<file path="config.mk">
export PLATFORM = asap7
export DESIGN_NAME = vending_machine_param_flat
export DESIGN_NICKNAME = d
export VERILOG_FILES = /design/src/rtl/vending_machine_param_if.sv /design/src/rtl/vending_machine_param.sv /design/src/flat_wrapper.sv
export SDC_FILE = /design/constraint.sdc
export NUM_CORES = 1
export LEC_CHECK = 0
export ABC_AREA = 1
export BUFFER_PORTS_ARGS = -buffer_cell BUFx2_ASAP7_75t_R
export CAP_MARGIN = 15
export CORE_ASPECT_RATIO = 2
export CORE_MARGIN = 1.5
export CORE_UTILIZATION = 50
export CORNER = TC
export CTS_CLUSTER_DIAMETER = 8
export DETAILED_ROUTE_END_ITERATION = 10
export PLACE_DENSITY = 0.79
export SLEW_MARGIN = 20
export SYNTH_ARGS = -nofsm -noshare
export SYNTH_HDL_FRONTEND = slang
export SYNTH_SLANG_ARGS = --single-unit
</file>
<file path="constraint.sdc">
# times in ps, capacitances in fF
create_clock -name clk -period 470 [get_ports clk]
set_clock_uncertainty 15 [all_clocks]
set_input_delay 0 -clock clk [delete_from_list [all_inputs] [get_ports clk]]
set_output_delay 0 -clock clk [all_outputs]
set_load 5 [all_outputs]
</file>
<file path="src/rtl/vending_machine_param_if.sv">
// Front-end / dispenser bundle for vending_machine_param.
// master = keypad, coin acceptor and hopper side; slave = controller.
interface vending_machine_param_if #(
  parameter int NUM_ITEMS = 5,
  parameter int IDX_W     = 3,
  parameter int QTY_W     = 2,
  parameter int CREDIT_W  = 6
);
  logic [2:0]           coin;
  logic                 confirm;
  logic                 cancel;
  logic                 restock;
  logic [IDX_W-1:0]     item_sel;
  logic [QTY_W-1:0]     amt_sel;
  logic                 done;
  logic                 refund;
  logic                 coin_reject;
  logic [1:0]           err_code;
  logic [IDX_W-1:0]     item_name;
  logic [QTY_W-1:0]     item_amt;
  logic [CREDIT_W-1:0]  change;
  logic [CREDIT_W-1:0]  credit;
  logic [NUM_ITEMS-1:0] sold_out;

  modport master (
    output coin, confirm, cancel, restock,
    output item_sel, amt_sel,
    input  done, refund, coin_reject, err_code,
    input  item_name, item_amt, change,
    input  credit, sold_out
  );

  modport slave (
    input  coin, confirm, cancel, restock,
    input  item_sel, amt_sel,
    output done, refund, coin_reject, err_code,
    output item_name, item_amt, change,
    output credit, sold_out
  );
endinterface

</file>
<file path="src/rtl/vending_machine_param.sv">
// Parametrised vending controller: capped credit, per-item stock,
// quantity pricing and exact change in nickels.
module vending_machine_param #(
  parameter int NUM_ITEMS  = 5,
  parameter int IDX_W      = 3,
  parameter int QTY_W      = 2,
  parameter int PRICE_W    = 4,
  parameter logic [NUM_ITEMS*PRICE_W-1:0] PRICES =
    {4'd5, 4'd4, 4'd3, 4'd2, 4'd1},
  parameter int CREDIT_W   = 6,
  parameter int MAX_CREDIT = 20,
  parameter int STOCK_W    = 4,
  parameter int STOCK_INIT = 3
) (
  input logic clk,
  input logic rst,
  vending_machine_param_if.slave vm_if
);

  localparam int CW = PRICE_W + QTY_W;
  localparam int MW = (CW > CREDIT_W) ? CW : CREDIT_W;

  typedef enum logic [1:0] {
    S_IDLE,
    S_CREDIT,
    S_VEND,
    S_ERR
  } state_t;

  state_t state_q, state_d;

  logic [CREDIT_W-1:0] credit_q, credit_d;
  logic [STOCK_W-1:0]  stock_q [NUM_ITEMS];
  logic [STOCK_W-1:0]  stock_d [NUM_ITEMS];
  logic                done_q, done_d;
  logic                refund_q, refund_d;
  logic                rej_q, rej_d;
  logic [1:0]          err_q, err_d;
  logic [IDX_W-1:0]    name_q, name_d;
  logic [QTY_W-1:0]    amt_q, amt_d;
  logic [CREDIT_W-1:0] chg_q, chg_d;

  logic [2:0]          coin_val;
  logic                coin_vld;
  logic [CREDIT_W:0]   coin_sum;
  logic [PRICE_W-1:0]  price_sel;
  logic [STOCK_W-1:0]  stk_sel;
  logic [CW-1:0]       cost;
  logic                sel_ok;

  always_comb begin
    coin_val = 3'd0;
    case (vm_if.coin)
      3'b001:  coin_val = 3'd1;
      3'b010:  coin_val = 3'd2;
      3'b100:  coin_val = 3'd5;
      default: coin_val = 3'd0;
    endcase
  end

  assign coin_vld = (coin_val != 3'd0);
  assign coin_sum = {1'b0, credit_q}
                  + (CREDIT_W+1)'(coin_val);

  always_comb begin
    price_sel = '0;
    stk_sel   = '0;
    for (int k = 0; k < NUM_ITEMS; k++) begin
      if (vm_if.item_sel == IDX_W'(k + 1)) begin
        price_sel = PRICES[k*PRICE_W +: PRICE_W];
        stk_sel   = stock_q[k];
      end
    end
  end

  assign cost = CW'(price_sel) * CW'(vm_if.amt_sel);

  assign sel_ok = (vm_if.item_sel != '0)
               && (vm_if.item_sel <= IDX_W'(NUM_ITEMS))
               && (vm_if.amt_sel != '0);

  always_comb begin
    state_d  = state_q;
    credit_d = credit_q;
    stock_d  = stock_q;
    done_d   = 1'b0;
    refund_d = 1'b0;
    rej_d    = 1'b0;
    err_d    = 2'd0;
    name_d   = '0;
    amt_d    = '0;
    chg_d    = '0;

    if (vm_if.cancel) begin
      rej_d = coin_vld;
      if (credit_q != '0) begin
        refund_d = 1'b1;
        chg_d    = credit_q;
        credit_d = '0;
      end
    end else if (vm_if.confirm) begin
      rej_d = coin_vld;
      if (!sel_ok) begin
        err_d = 2'd3;
      end else if (stk_sel < STOCK_W'(vm_if.amt_sel)) begin
        err_d = 2'd2;
      end else if (MW'(credit_q) < MW'(cost)) begin
        err_d = 2'd1;
      end else begin
        done_d   = 1'b1;
        name_d   = vm_if.item_sel;
        amt_d    = vm_if.amt_sel;
        chg_d    = credit_q - CREDIT_W'(cost);
        credit_d = '0;
        for (int k = 0; k < NUM_ITEMS; k++) begin
          if (vm_if.item_sel == IDX_W'(k + 1))
            stock_d[k] = stock_q[k] - STOCK_W'(vm_if.amt_sel);
        end
      end
    end else if (coin_vld) begin
      if (coin_sum <= (CREDIT_W+1)'(MAX_CREDIT))
        credit_d = coin_sum[CREDIT_W-1:0];
      else
        rej_d = 1'b1;
    end else if (vm_if.restock && state_q == S_IDLE) begin
      for (int k = 0; k < NUM_ITEMS; k++)
        stock_d[k] = STOCK_W'(STOCK_INIT);
    end

    // Vend and error cycles are visible states; others follow credit.
    if (done_d)
      state_d = S_VEND;
    else if (err_d != 2'd0)
      state_d = S_ERR;
    else if (credit_d != '0)
      state_d = S_CREDIT;
    else
      state_d = S_IDLE;
  end

  always_ff @(posedge clk or posedge rst) begin
    if (rst) begin
      state_q  <= S_IDLE;
      credit_q <= '0;
      done_q   <= 1'b0;
      refund_q <= 1'b0;
      rej_q    <= 1'b0;
      err_q    <= 2'd0;
      name_q   <= '0;
      amt_q    <= '0;
      chg_q    <= '0;
      for (int k = 0; k < NUM_ITEMS; k++)
        stock_q[k] <= STOCK_W'(STOCK_INIT);
    end else begin
      state_q  <= state_d;
      credit_q <= credit_d;
      done_q   <= done_d;
      refund_q <= refund_d;
      rej_q    <= rej_d;
      err_q    <= err_d;
      name_q   <= name_d;
      amt_q    <= amt_d;
      chg_q    <= chg_d;
      for (int k = 0; k < NUM_ITEMS; k++)
        stock_q[k] <= stock_d[k];
    end
  end

  always_comb begin
    for (int k = 0; k < NUM_ITEMS; k++)
      vm_if.sold_out[k] = (stock_q[k] == '0);
  end

  assign vm_if.done        = done_q;
  assign vm_if.refund      = refund_q;
  assign vm_if.coin_reject = rej_q;
  assign vm_if.err_code    = err_q;
  assign vm_if.item_name   = name_q;
  assign vm_if.item_amt    = amt_q;
  assign vm_if.change      = chg_q;
  assign vm_if.credit      = credit_q;

endmodule

</file>
<file path="src/flat_wrapper.sv">
// flat-port wrapper written by rule: the top's interface ports become plain ports
module vending_machine_param_flat 
#(
  parameter int NUM_ITEMS  = 5,
  parameter int IDX_W      = 3,
  parameter int QTY_W      = 2,
  parameter int PRICE_W    = 4,
  parameter logic [NUM_ITEMS*PRICE_W-1:0] PRICES =
    {4'd5, 4'd4, 4'd3, 4'd2, 4'd1},
  parameter int CREDIT_W   = 6,
  parameter int MAX_CREDIT = 20,
  parameter int STOCK_W    = 4,
  parameter int STOCK_INIT = 3
)
  (clk, rst, vm_if_coin, vm_if_confirm, vm_if_cancel, vm_if_restock, vm_if_item_sel, vm_if_amt_sel, vm_if_done, vm_if_refund, vm_if_coin_reject, vm_if_err_code, vm_if_item_name, vm_if_item_amt, vm_if_change, vm_if_credit, vm_if_sold_out);
  vending_machine_param_if #(.NUM_ITEMS(NUM_ITEMS), .IDX_W(IDX_W), .QTY_W(QTY_W), .CREDIT_W(CREDIT_W)) vm_if_i ();
  input logic clk;
  input logic rst;
  input wire logic [$bits(vm_if_i.coin)-1:0] vm_if_coin;
  input wire logic [$bits(vm_if_i.confirm)-1:0] vm_if_confirm;
  input wire logic [$bits(vm_if_i.cancel)-1:0] vm_if_cancel;
  input wire logic [$bits(vm_if_i.restock)-1:0] vm_if_restock;
  input wire logic [$bits(vm_if_i.item_sel)-1:0] vm_if_item_sel;
  input wire logic [$bits(vm_if_i.amt_sel)-1:0] vm_if_amt_sel;
  output wire logic [$bits(vm_if_i.done)-1:0] vm_if_done;
  output wire logic [$bits(vm_if_i.refund)-1:0] vm_if_refund;
  output wire logic [$bits(vm_if_i.coin_reject)-1:0] vm_if_coin_reject;
  output wire logic [$bits(vm_if_i.err_code)-1:0] vm_if_err_code;
  output wire logic [$bits(vm_if_i.item_name)-1:0] vm_if_item_name;
  output wire logic [$bits(vm_if_i.item_amt)-1:0] vm_if_item_amt;
  output wire logic [$bits(vm_if_i.change)-1:0] vm_if_change;
  output wire logic [$bits(vm_if_i.credit)-1:0] vm_if_credit;
  output wire logic [$bits(vm_if_i.sold_out)-1:0] vm_if_sold_out;
  assign vm_if_i.coin = vm_if_coin;
  assign vm_if_i.confirm = vm_if_confirm;
  assign vm_if_i.cancel = vm_if_cancel;
  assign vm_if_i.restock = vm_if_restock;
  assign vm_if_i.item_sel = vm_if_item_sel;
  assign vm_if_i.amt_sel = vm_if_amt_sel;
  assign vm_if_done = vm_if_i.done;
  assign vm_if_refund = vm_if_i.refund;
  assign vm_if_coin_reject = vm_if_i.coin_reject;
  assign vm_if_err_code = vm_if_i.err_code;
  assign vm_if_item_name = vm_if_i.item_name;
  assign vm_if_item_amt = vm_if_i.item_amt;
  assign vm_if_change = vm_if_i.change;
  assign vm_if_credit = vm_if_i.credit;
  assign vm_if_sold_out = vm_if_i.sold_out;
  vending_machine_param #(.NUM_ITEMS(NUM_ITEMS), .IDX_W(IDX_W), .QTY_W(QTY_W), .PRICE_W(PRICE_W), .PRICES(PRICES), .CREDIT_W(CREDIT_W), .MAX_CREDIT(MAX_CREDIT), .STOCK_W(STOCK_W), .STOCK_INIT(STOCK_INIT)) u_core (.clk(clk), .rst(rst), .vm_if(vm_if_i));
endmodule
</file>
Word-level counts from Yosys, hierarchy flattened
Index checks and enable logic that the tools add are counted.
- register bits after elaboration: 44
- bits of input ports: 13
- output and inout port bits: 27
- logic and storage cells: 130
- add/subtract/negate cells: 7
- multipliers: 1
- magnitude comparators: 4
- equal/unequal tests: 17
- multiplexer cells: 65
- bitwise logic cells: 1
- reductions and logical operators: 21
- operator list (operator ; count):
    $mux W20 ; 6
    $mux W6 ; 14
    $mux W4 ; 10
    $reduce_and A7 Y1 ; 5
    $mux W2 ; 13
    $mux W3 ; 7
    $logic_not A4 Y1 ; 5
    $sub A4 B2 Y4 ; 5
    $mux W1 ; 14
    $ne A2 B1 Y1 const B ; 6
    $reduce_bool A6 Y1 ; 2
    $eq A3 B2 Y1 const B ; 3
    $eq A3 B3 Y1 const B ; 3
    $pmux W3 S3 ; 1
    $add A6 B3 Y7 ; 1
    $le A7 B5 Y1 const B ; 1
    $eq A3 B1 Y1 const B ; 2
    $lt A6 B6 Y1 ; 1
    $ne A2 B2 Y1 const B ; 3
    $reduce_bool A2 Y1 ; 3
    $reduce_bool A3 Y1 ; 2
    $sub A6 B6 Y6 ; 1
    $mul A3 B2 Y5 ; 1
    $lt A4 B2 Y1 ; 1
    4 further kinds ; 6

Longest topological paths before layout
Gate-level depths: netlist of the first run.
- word-level depth: 17
- depth in mapped cells: 18
- gate-level depth less buffers: 17

Worst setup path before layout of the first run
OpenSTA, ideal clock, no wires.
- path kind: register -> register
- start point: reg u_core.credit_q[0] (netlist: u_core.vm_if.credit[0])
- end point: reg u_core.stock_q[12] in the netlist's numbering
- setup time: 28.4 ps
- arrival: 392.0 ps
- data required time: 426.6 ps
- slack: 34.6 ps
- stages on the path, launching flop included: 14
- buffers on the path: 0
- clock period less this slack: 435.4 ps
- cells stage by stage: DFFASRHQNx1 -> AND2x2 -> FAx1 -> INVx1 -> FAx1 -> INVx1 -> FAx1 -> OR2x2 -> NOR2x1 -> INVx1 -> AOI22x1 -> AOI21x1 -> OAI21x1 -> OAI21x1
- cells in the longest elaborated chain, start to end: 3
- ends and longest elaborated chain (element ; line ; text):
    start: declaration ; vending_machine_param.sv:32 ; logic [CREDIT_W-1:0] credit_q, credit_d;
    start signal: assignment ; vending_machine_param.sv:156 ; credit_q <= credit_d;
    $lt A6 B6 Y1 ; vending_machine_param.sv:107 ; end else if (MW'(credit_q) < MW'(cost)) begin
    $ne A2 B2 Y1 (no source line) ; n/a ;
    $reduce_and A7 Y1 (no source line) ; n/a ;
    end signal: indexed assignment ; vending_machine_param.sv:153 ; stock_q[k] <= STOCK_W'(STOCK_INIT);
    end signal: indexed assignment ; vending_machine_param.sv:165 ; stock_q[k] <= stock_d[k];
    end: declaration ; vending_machine_param.sv:33 ; logic [STOCK_W-1:0] stock_q [NUM_ITEMS];
No other way between the ends.
A chain may end at the register's enable or synchronous reset.

Worst setup path after layout of the first run
- start point: reg u_core.credit_q[0] (netlist: u_core.vm_if.credit[0])
- end point: reg u_core.stock_q[4] in the netlist's numbering
The elaborated chain is that of the path after synthesis.

==> results of run 1 <==
[layer usage]
metal  vias to the layer above  track usage
M1                        1331            -
M2                        1964        0.123
M3                         160        0.202
M4                          27       0.0148
M5                           0       0.0240
M6                           0            0
M7                           -            0
[worst min-delay path, stage by stage]
cell,delay [ps]
BUFx2,20
OAI21x1,15
NAND2x1,13
NAND2x1,13
AOI211x1,18
OAI21x1,14
[metrics by stage]
| stage | instances | cell area, µm² | worst slack (ps) | util | power, µW |
|---|---|---|---|---|---|
| 2_1_floorplan | 403 | 49.5 | 34.6 | - | 331 |
| 3_3_place_gp | 547 | 55.7 | 22.1 | 0.601 | 362 |
| 3_5_place_dp | 547 | 55.7 | 19.2 | 0.601 | 366 |
| 4_1_cts | 575 | 57.9 | 23.9 | 0.625 | 431 |
| 5_1_grt | 575 | 57.9 | 2.99 | 0.625 | 445 |
| 6_report | 575 | 57.9 | 26.8 | 0.625 | 431 |
[power groups by stage]
stage	clock network, µW	registers (µW)	logic, µW
6_report	64.0	164	202
5_1_grt	67.3	167	212
4_1_cts	64.6	164	202
3_5_place_dp	0	167	199
3_3_place_gp	0	166	196
2_1_floorplan	0	161	169
[state kept, by name, indices dropped and copies added, names as in the netlist]
register	cells
u_core.stock_q	20
u_core.vm_if.change	6
u_core.vm_if.credit	6
u_core.vm_if.item_name	3
u_core.state_q	2
u_core.vm_if.err_code	2
u_core.vm_if.item_amt	2
u_core.vm_if.coin_reject	1
u_core.vm_if.done	1
u_core.vm_if.refund	1
[cell type report]
cell class / count / area share
tie: 44 / 0.0332
clock inverter: 3 / 0.00478
sequential: 44 / 0.288
clock buffer: 5 / 0.00881
inverter: 55 / 0.0456
tap: 100 / 0.0504
timing repair buffer: 76 / 0.100
multi-input combinational: 248 / 0.469
[path summary, 6_finish.rpt]
check,cells past startpoint,slack (ps),end
worst min register to register,1,44,u_core.stock_q[15]$_DFFE_PP0P_
worst max register to register,13,27,u_core.stock_q[4]$_DFFE_PP1P_
min in group asynchronous,4,5,u_core.vm_if.err_code[1]$_DFF_PP0_
worst max-delay path,13,27,u_core.stock_q[4]$_DFFE_PP1P_
max in group asynchronous,4,339,u_core.stock_q[1]$_DFFE_PP1P_
worst min-delay path,6,1,u_core.vm_if.credit[0]$_DFF_PP0_
[cell usage in the layout (no fill, tap or decap), drive strengths merged, types with 15 or more instances in the layout]
cell type / n
AND2: 23
AO21: 15
AOI21: 23
BUF: 81
DFFASRHQN: 44
INV: 58
NAND2: 29
NOR2: 47
OAI21: 34
TIEHI: 44
[kinds of logic after synthesis]
kind of cell | synth area share
other cells | 0.000919
compound gates | 0.225
xor+xnor | 0.0239
simple gates | 0.283
flops | 0.351
fa+ha+maj | 0.0386
buf+inv | 0.0775
==> impl_results.md, run 1 <==
* Proportion of power drawn by combinational gates at 0.469
* Final-layout worst hold slack at 0.986 ps
* H-tree depth reported by CTS at 2
* Half-perimeter wire length after detailed placement at 813 µm
* DRC marker count from the first detailed-route iteration at 42
* Required @ worst endpoint at 496 ps
* Min-delay src: vm_if_coin[1]
* First-pass GRT wire length at 1.65 mm
* Power per unit of standard cell area at 7440 mW/mm²
* Total track usage at 0.0768
* Filler Cell Count at 525
* Critical path start-end classification: reg2reg
* Synth async-reset ratio at 1.00
* Outcome: completed
* Type of origin of the critical path: flip-flop
* CTS Buf Count at 5
* Most used standard cell by instance count after synthesis: INVx1
* Mean number of vias per cell at 6.06
* Die Footprint at 166 µm²
* Largest area contributor in the netlist: DFFASRHQNx1
* Biggest area contributors in the synthesized netlist: DFFASRHQNx1, OAI21x1, NOR2x1, AOI21x1, NAND2x1
* Clk root buf: BUFx4
* # Post-CTS Setup Buffers at 0
* Sequential element share of the synthesized area at 0.351
* Worst path cell trace: AND2x2 -> FAx1 -> INVx1 -> FAx1 -> INVx1 -> FAx1 -> OR2x2 -> NOR2x1 -> INVx1 -> AOI22x1 -> AOI21x1 -> OAI21x1 -> NAND2x1
* Largest net degree at the start of global routing at 45
* Distinct cells, synth at 38
* Max Fclk at 2260 MHz
* Final net count at 496
* Tmin final at 443 ps
* Data arrival time of the critical path at 469 ps
* Gate count of the mapped netlist at 360
* Worst-path clk slew at 28 ps
* Unrepaired setup endpoints after global routing: no
* Amount of wire on M3 after detailed routing at 638 µm
* Sort of element at the end of the critical path: flip-flop
* Count of hold buffers inserted by post-cts repair at 20
* Sum of buffers and inverters on the critical path at 3
* Internal power at 237 µW
* Critical-path top delay cell: DFFASRHQNx1
* Post-detailed-routing wire length at 998 µm
* Bufs on Longest Clock Path at 2
* Via count of the first global-routing pass at 3449
* Final Hold Fails at 0
* Clock group share of total power at 0.149
* Setup Total Neg Slack at 0 ps
* Uppermost signal routing layer after detailed routing: M5
* Area of the multi-input gates at 27.2 µm²
* Sequential Area at 16.7 µm²
* FF+latch count, synth at 44
* Total length of routed M4 wires at 54 µm
* Largest fanout on the critical path at 8
* Share of the synthesized area in the top cell type at 0.351
* Standard-cell rows at 50
* DRC violation count after routing at 0
* Ant. Diodes at 0
* Worst IR drop on VDD at 0.00187 V
* DRT antenna net count at 0
* Reg2reg start: u_core.vm_if.credit[0]$_DFF_PP0_
* Max_cap viols at 0
* Yosys warns at 1
* Final clock period utilization by the worst path at 0.943
* Number of buffers added on ports at 39
* Detail-routed net length per standard cell at 1.74 µm
* Total net switching power at 194 µW
* CP peak stage delay at 77 ps
* Number of failing setup endpoints in the final timing report at 0
* Area of the mapped netlist at 47.6 µm²
* Synth cell count leaders: INVx1, DFFASRHQNx1, NOR2x1, OAI21x1, NAND2x1
* Drt first pass iters at 2
* Final RePlAce weighted congestion at 0.566
* Die Height at 16.8 µm
* # clock sinks at 44
* Avg Inst Size Synth at 0.132 µm²
* Vias at 3482
* Clock latency on the worst-skew pair at 60 ps
* Gate family responsible for the most delay along the worst path: compound AO/OA/AOI/OAI gates
* Floorplan die width at 9.90 µm
* Setup crit start: u_core.vm_if.credit[0]$_DFF_PP0_
* Total count of max-transition violations in the final report at 0
* Tightest Pin Transition at 217 ps
* Relative slew margins at 0.322
* Cts repair resizes at 0
* TritonCTS clock tree: built
* Top Ports at 40
* GR Overflow Total at 0
* Share of total power consumed by net switching at 0.450
* Length of routed wiring on M2 at 275 µm
* Fraction of layout cells with a size suffix above 1 at 0.314
* Effective utilization at floorplan at 0.514
* Fraction of power consumed by sequential logic at 0.382
* Core Box Area at 92.6 µm²
* Post-synthesis to final-layout area growth at 21.7%
* Worst min-delay path category: in2reg
* Leakage Power at 0.0394 µW
* Prevailing post-synth register cell: DFFASRHQNx1
(Power assumes the default switching activity.)
==> run 2, diff against run 1 <==
Settings changed: CORE_ASPECT_RATIO 2 to 1.1.
==> run 2 against run 1 <==
Compared with the run above:
- clock power grew 13%
- core utilization increased by 0.32 points
- wire length shrank 5.9%
- first-iteration DRC count rose to 2.7 times the previous value
- die area decreased by 2.1%
- combinational power barely moved
- sequential share of layout area fell by 0.21 points
- register-to-register slack worse by 3 ps
- worst hold slack better by 1.2 ps
- largest power group unchanged
- highest routed layer unchanged
==> impl_results.md, run 2 (synthesis results as in run 1) <==
* Outcome: completed
* Die Footprint at 163 µm² (-2.1%)
* Effective utilization at floorplan at 0.513 (-0.00113)
* TritonCTS clock tree: built
* Number of buffers added on ports at 39 (unchanged)
* Top Ports at 40 (unchanged)
* Final RePlAce weighted congestion at 0.593 (+4.9%)
* Clk root buf: BUFx2
* Post-synthesis to final-layout area growth at 22.6%
* Proportion of power drawn by combinational gates at 0.461 (-0.008)
* Core Box Area at 92.8 µm² (+0.22%)
* Final Hold Fails at 0 (unchanged)
* Max Fclk at 2240 MHz (-0.72%)
* # clock sinks at 44 (unchanged)
* Reg2reg start: u_core.vm_if.credit[0]$_DFF_PP0_
* Setup Slack @ Placement at 12.2 ps (-6.96 ps)
* DRC marker count from the first detailed-route iteration at 112 (+170%)
* DRT antenna net count at 0 (unchanged)
* Critical path start-end classification: reg2reg
* Clock group share of total power at 0.165 (+0.016)
* H-tree depth reported by CTS at 2 (unchanged)
* Internal power at 250 µW (+5.9%)
* Total track usage at 0.0713 (-0.00557)
* Bufs on Longest Clock Path at 2 (unchanged)
* Tmin final at 446 ps (+3.22 ps)
* Worst IR drop on VDD at 0.00248 V (+33%)
* Fraction of layout cells with a size suffix above 1 at 0.326 (+0.0128)
* Relative slew margins at 0.664 (+0.342)
* Max_cap viols at 0 (unchanged)
* Leading cell type in the layout, fill and taps excluded: BUFx2
* Largest fanout on the critical path at 8 (unchanged)
* Top library cells by usage in the layout, fill and taps aside: BUFx2, INVx1, NOR2x1, DFFASRHQNx1, TIEHIx1
* Filler Cell Count at 490 (-6.7%)
* Floorplan die width at 12.3 µm (+24%)
* Unrepaired setup endpoints after global routing: no
* Register with the highest flop count: u_core.stock_q
* Drt first pass iters at 4 (+2)
* Min-delay src: vm_if_coin[1]
* Leakage Power at 0.0416 µW (+5.6%)
* GR Overflow Total at 0 (unchanged)
* Tightest Pin Transition at 108 ps (-109 ps)
* Standard-cell rows at 37 (-26%)
* Max reg flops at 20 (unchanged)
* Worst min-delay path category: in2reg
* Setup crit start: u_core.vm_if.credit[0]$_DFF_PP0_
* Worst-path clk slew at 39 ps (+12 ps)
* Ant. Diodes at 0 (unchanged)
* Detail-routed net length per standard cell at 1.68 µm (-3.0%)
* Vias at 3512 (+0.86%)
* Clock latency on the worst-skew pair at 57 ps (-3 ps)
* Setup Total Neg Slack at 0 ps (unchanged)
* CTS Buf Count at 5 (unchanged)
* Fraction of power consumed by sequential logic at 0.373 (-0.009)
* Required @ worst endpoint at 495 ps (about the same)
* Power per unit of standard cell area at 7510 mW/mm² (+1.0%)
* DRC violation count after routing at 0 (unchanged)
* Final net count at 505 (+1.8%)
* Share of total power consumed by net switching at 0.428 (-0.0223)
* Post-detailed-routing wire length at 939 µm (-5.9%)
* Half-perimeter wire length after detailed placement at 724 µm (-11%)
* Type of origin of the critical path: flip-flop
* Mean number of vias per cell at 6.29 (+3.9%)
* Total net switching power at 188 µW (-3.3%)
* Final clock period utilization by the worst path at 0.950 (+0.00686)
* Sort of element at the end of the critical path: flip-flop
* Cts repair resizes at 0 (unchanged)
* Number of failing setup endpoints in the final timing report at 0 (unchanged)
* Die Height at 13.2 µm (-21%)
* Data arrival time of the critical path at 471 ps (+2 ps)
* Total count of max-transition violations in the final report at 0 (unchanged)
* Via count of the first global-routing pass at 3313 (-3.9%)
* Worst Setup Slack, final at 23.6 ps (-3.22 ps)
* First-pass GRT wire length at 1.55 mm (-5.8%)
* Largest net degree at the start of global routing at 22 (-51%)
==> run 2: metrics by stage <==
stage	power, µW	instance area (µm²)	util	instances	hold slack, ps
global placement	359	54.8	0.591	520	10.4
finish	438	58.3	0.629	558	2.20
floorplan	331	49.5	-	403	-12.7
detailed placement	363	54.8	0.591	520	10.2
CTS	436	57.4	0.619	551	0.0447
global route	453	58.3	0.629	558	2.96
==> run 2: per-layer routing <==
layer	global-route usage	wire, µm	vias up
M7	0	0	-
M6	0	0	0
M5	0.0171	27	0
M4	0.0167	86	32
M3	0.160	518	210
M2	0.150	307	1921
M1	-	-	1349
==> run 2: repair_timing <==
item / CTS / global route
setup buffers: 0 / 6
hold endpoints to repair: 53 / 1
endpoints found under the setup margin: 0 / 16
hold buffers: 23 / 1
==> run 2: worst max-delay path, stage by stage, from the launching register on <==
cell         delay (ps)
DFFASRHQNx1          87
AND2x2               36
FAx1                 20
INVx1                18
FAx1                 23
INVx1                19
FAx1                 31
OR2x2                35
NOR2x1               17
INVx1                16
AOI22x1              30
AOI21x1              27
BUFx6f               26
OAI21x1              13
NAND2x1              15
==> run 2: area by class of cell <==
type                    instances  area (µm²)  share of cell area
multi-input cells             248        27.2               0.466
well taps                      74        2.16              0.0370
repair buffers                 85        6.81               0.117
inverters                      55        2.64              0.0453
tie cells                      44        1.92              0.0330
flip-flops and latches         44        16.7               0.286
clock buffers                   8       0.948              0.0163
==> run 2: path summary, 6_finish.rpt <==
kind | to | slack, ps | cells past startpoint
worst max-delay path | u_core.stock_q[16]$_DFFE_PP1P_ | 24 | 14
worst min-delay path | u_core.vm_if.credit[0]$_DFF_PP0_ | 2 | 6
worst max register to register | u_core.stock_q[16]$_DFFE_PP1P_ | 24 | 14
worst min register to register | u_core.stock_q[15]$_DFFE_PP0P_ | 44 | 1
max in group asynchronous | u_core.stock_q[16]$_DFFE_PP1P_ | 336 | 7
min in group asynchronous | u_core.stock_q[4]$_DFFE_PP1P_ | 4 | 6
==> run 2: power groups by stage <==
stage          Combinational, µW  Clock (µW)  Sequential [µW]
3_5_place_dp                 196           0              167
5_1_grt                      212        75.9              166
4_1_cts                      200        72.7              163
3_3_place_gp                 194           0              166
2_1_floorplan                169           0              161
6_report                     202        72.5              163
==> run 3, diff against run 2 <==
Settings changed: PLACE_DENSITY 0.79 to 0.71.
==> run 3 against run 2 <==
Compared with the run above:
- first-iteration DRC count shrank 43%
- combinational power is essentially flat
- worst hold slack gained 0.67 ps
==> impl_results.md, run 3 (synthesis results as in run 1) <==
* Setup Total Neg Slack at 0 ps (unchanged)
* Worst IR drop on VDD at 0.00182 V (-27%)
* Critical path start-end classification: reg2reg
* Leakage Power at 0.0391 µW (-6.1%)
* Ant. Diodes at 0 (unchanged)
* Max reg flops at 20 (unchanged)
* DRC marker count from the first detailed-route iteration at 64 (-43%)
* Standard-cell rows at 37 (unchanged)
* Relative slew margins at 0.625 (-0.0391)
* Core Box Area at 92.8 µm² (unchanged)
* H-tree depth reported by CTS at 2 (unchanged)
* Die Height at 13.2 µm (unchanged)
* Effective utilization at floorplan at 0.513 (unchanged)
* Final Hold Fails at 0 (unchanged)
* Largest fanout on the critical path at 6 (-2)
* Uppermost signal routing layer after detailed routing: M5
* Worst-path clk slew at 47 ps (+7 ps)
* Power per unit of standard cell area at 7390 mW/mm² (-1.5%)
* Leading cell type in the layout, fill and taps excluded: BUFx2
* Final RePlAce weighted congestion at 0.585 (-1.5%)
* Sort of element at the end of the critical path: flip-flop
* Max_cap viols at 0 (unchanged)
* Post-placement cell count at 516 (-0.77%)
* Amount of wire on M3 after detailed routing at 511 µm (-1.4%)
* Register with the highest flop count: u_core.stock_q
* DRC violation count after routing at 0 (unchanged)
* Total length of routed M4 wires at 79 µm (-8.1%)
* Floorplan die width at 12.3 µm (unchanged)
* Min-delay src: vm_if_confirm
* Final net count at 499 (-1.2%)
* First-pass GRT wire length at 1.60 mm (+2.9%)
* Worst Reg2Reg Path Length in Cells at 15 (+1)
* Post-synthesis to final-layout area growth at 20.3%
* Sequential Area at 16.7 µm² (unchanged)
* Number of failing setup endpoints in the final timing report at 0 (unchanged)
* Clk root buf: BUFx2
* Reg2reg start: u_core.vm_if.credit[0]$_DFF_PP0_
* Tmin final at 454 ps (+7.18 ps)
* DRT antenna net count at 0 (unchanged)
* Vias at 3499 (-0.37%)
* Total track usage at 0.0747 (+0.00341)
* Area of the multi-input gates at 27.2 µm² (unchanged)
* Number of buffers added on ports at 39 (unchanged)
* Half-perimeter wire length after detailed placement at 743 µm (+2.6%)
* Largest net degree at the start of global routing at 20 (-9.1%)
* Detail-routed net length per standard cell at 1.75 µm (+3.8%)
* Slack of the worst reg-to-reg path at 16 ps (-7 ps)
* Clock latency on the worst-skew pair at 60 ps (+2 ps)
* Post-detailed-routing wire length at 964 µm (+2.7%)
* CTS Buf Count at 5 (unchanged)
* TritonCTS clock tree: built
* Total count of max-transition violations in the final report at 0 (unchanged)
* Die Footprint at 163 µm² (unchanged)
* Worst Hold Endpoint: u_core.stock_q[18]$_DFFE_PP0P_
* Length of routed wiring on M2 at 349 µm (+14%)
* Drt first pass iters at 2 (-2)
* Filler Cell Count at 525 (+7.1%)
* Required @ worst endpoint at 495 ps (about the same)
* Worst min-delay path category: in2reg
* Data arrival time of the critical path at 478 ps (+7 ps)
* Top Ports at 40 (unchanged)
* Cts repair resizes at 0 (unchanged)
* Fraction of layout cells with a size suffix above 1 at 0.318 (-0.00845)
* Final clock period utilization by the worst path at 0.965 (+0.0153)
* Top library cells by usage in the layout, fill and taps aside: BUFx2, INVx1, NOR2x1, DFFASRHQNx1, TIEHIx1
* Max Fclk at 2200 MHz (-1.6%)
* Fin cells at 552 (-1.1%)
* Type of origin of the critical path: flip-flop
* Outcome: completed
* Unrepaired setup endpoints after global routing: no
* Via count of the first global-routing pass at 3360 (+1.4%)
* # clock sinks at 44 (unchanged)
* Reg2reg end: u_core.state_q[0]$_DFF_PP0_
* Bufs on Longest Clock Path at 2 (unchanged)
* GR Overflow Total at 0 (unchanged)
* Mean number of vias per cell at 6.34 (+0.71%)
* Tightest Pin Transition at 120 ps (+12.5 ps)
* Hold depth at 4 (-2)
-- run 3: cell count changes in the layout (fill, tap and decap cells not counted), sizes merged --
cell,change
INV,+2
BUF,-8
-- run 3: power by group --
part           leakage, µW  internal [µW]  switching (µW)
clock             0.000784           20.3            39.3
sequential         0.00697            122            41.4
combinational       0.0313           91.1             109
-- run 3: final cells by class --
type,count,share of cell area
multi-input combinational,248,0.475
sequential,44,0.291
timing repair buffer,79,0.104
inverter,55,0.0461
tap,74,0.0377
tie,44,0.0336
clock buffer,6,0.00942
clock inverter,2,0.00306
-- run 3: worst max-delay path, stage by stage, from the launching register on --
cell,delay (ps)
DFFASRHQNx1,67
BUFx3,28
INVx2,20
NAND3x2,31
FAx1,59
BUFx3,27
AOI21x1,12
NOR2x1,17
AOI21x1,13
OAI21x1,40
NOR2x2,28
AOI21x1,20
NAND2x1,14
NAND2x1,15
NOR2x1,13
AOI21x1,13
-- run 3: layer usage --
layer  up-vias  global-route usage
M7           -                   0
M6           0                   0
M5           0              0.0168
M4          32              0.0182
M3         199               0.162
M2        1931               0.164
M1        1337                   -
-- run 3: how the worst max path moves through the flow --
| stage | startpoint | endpoint | slack (ps) |
|---|---|---|---|
| global route | u_core.vm_if.credit[0]$_DFF_PP0_ | u_core.state_q[0]$_DFF_PP0_ | 0.6 |
| global placement | vm_if_item_sel[1] | u_core.stock_q[12]$_DFFE_PP1P_ | 11 |
| floorplan | u_core.vm_if.credit[0]$_DFF_PP0_ | u_core.stock_q[12]$_DFFE_PP1P_ | 35 |
| detailed placement | vm_if_item_sel[1] | u_core.stock_q[12]$_DFFE_PP1P_ | 9 |
| CTS | u_core.vm_if.credit[0]$_DFF_PP0_ | u_core.state_q[0]$_DFF_PP0_ | 17 |
| finish | u_core.vm_if.credit[0]$_DFF_PP0_ | u_core.state_q[0]$_DFF_PP0_ | 16 |
-- run 3: per-stage QoR --
stage | hold WS (ps) | utilization | worst slack (ps) | area (µm²) | total power (µW)
floorplan | -12.7 | - | 34.6 | 49.5 | 331
global placement | 16.9 | 0.587 | 11.5 | 54.5 | 359
detailed placement | 17.5 | 0.587 | 8.87 | 54.5 | 362
CTS | 2.43 | 0.615 | 16.8 | 57.1 | 423
global route | 2.22 | 0.617 | 0.629 | 57.2 | 440
finish | 2.86 | 0.617 | 16.4 | 57.2 | 423
-- run 3: repair_timing --
item	4_1_cts	5_1_grt
endpoints found under the hold margin	56	0
setup buffers	0	2
hold buffers	26	0
setup endpoints to repair	0	1
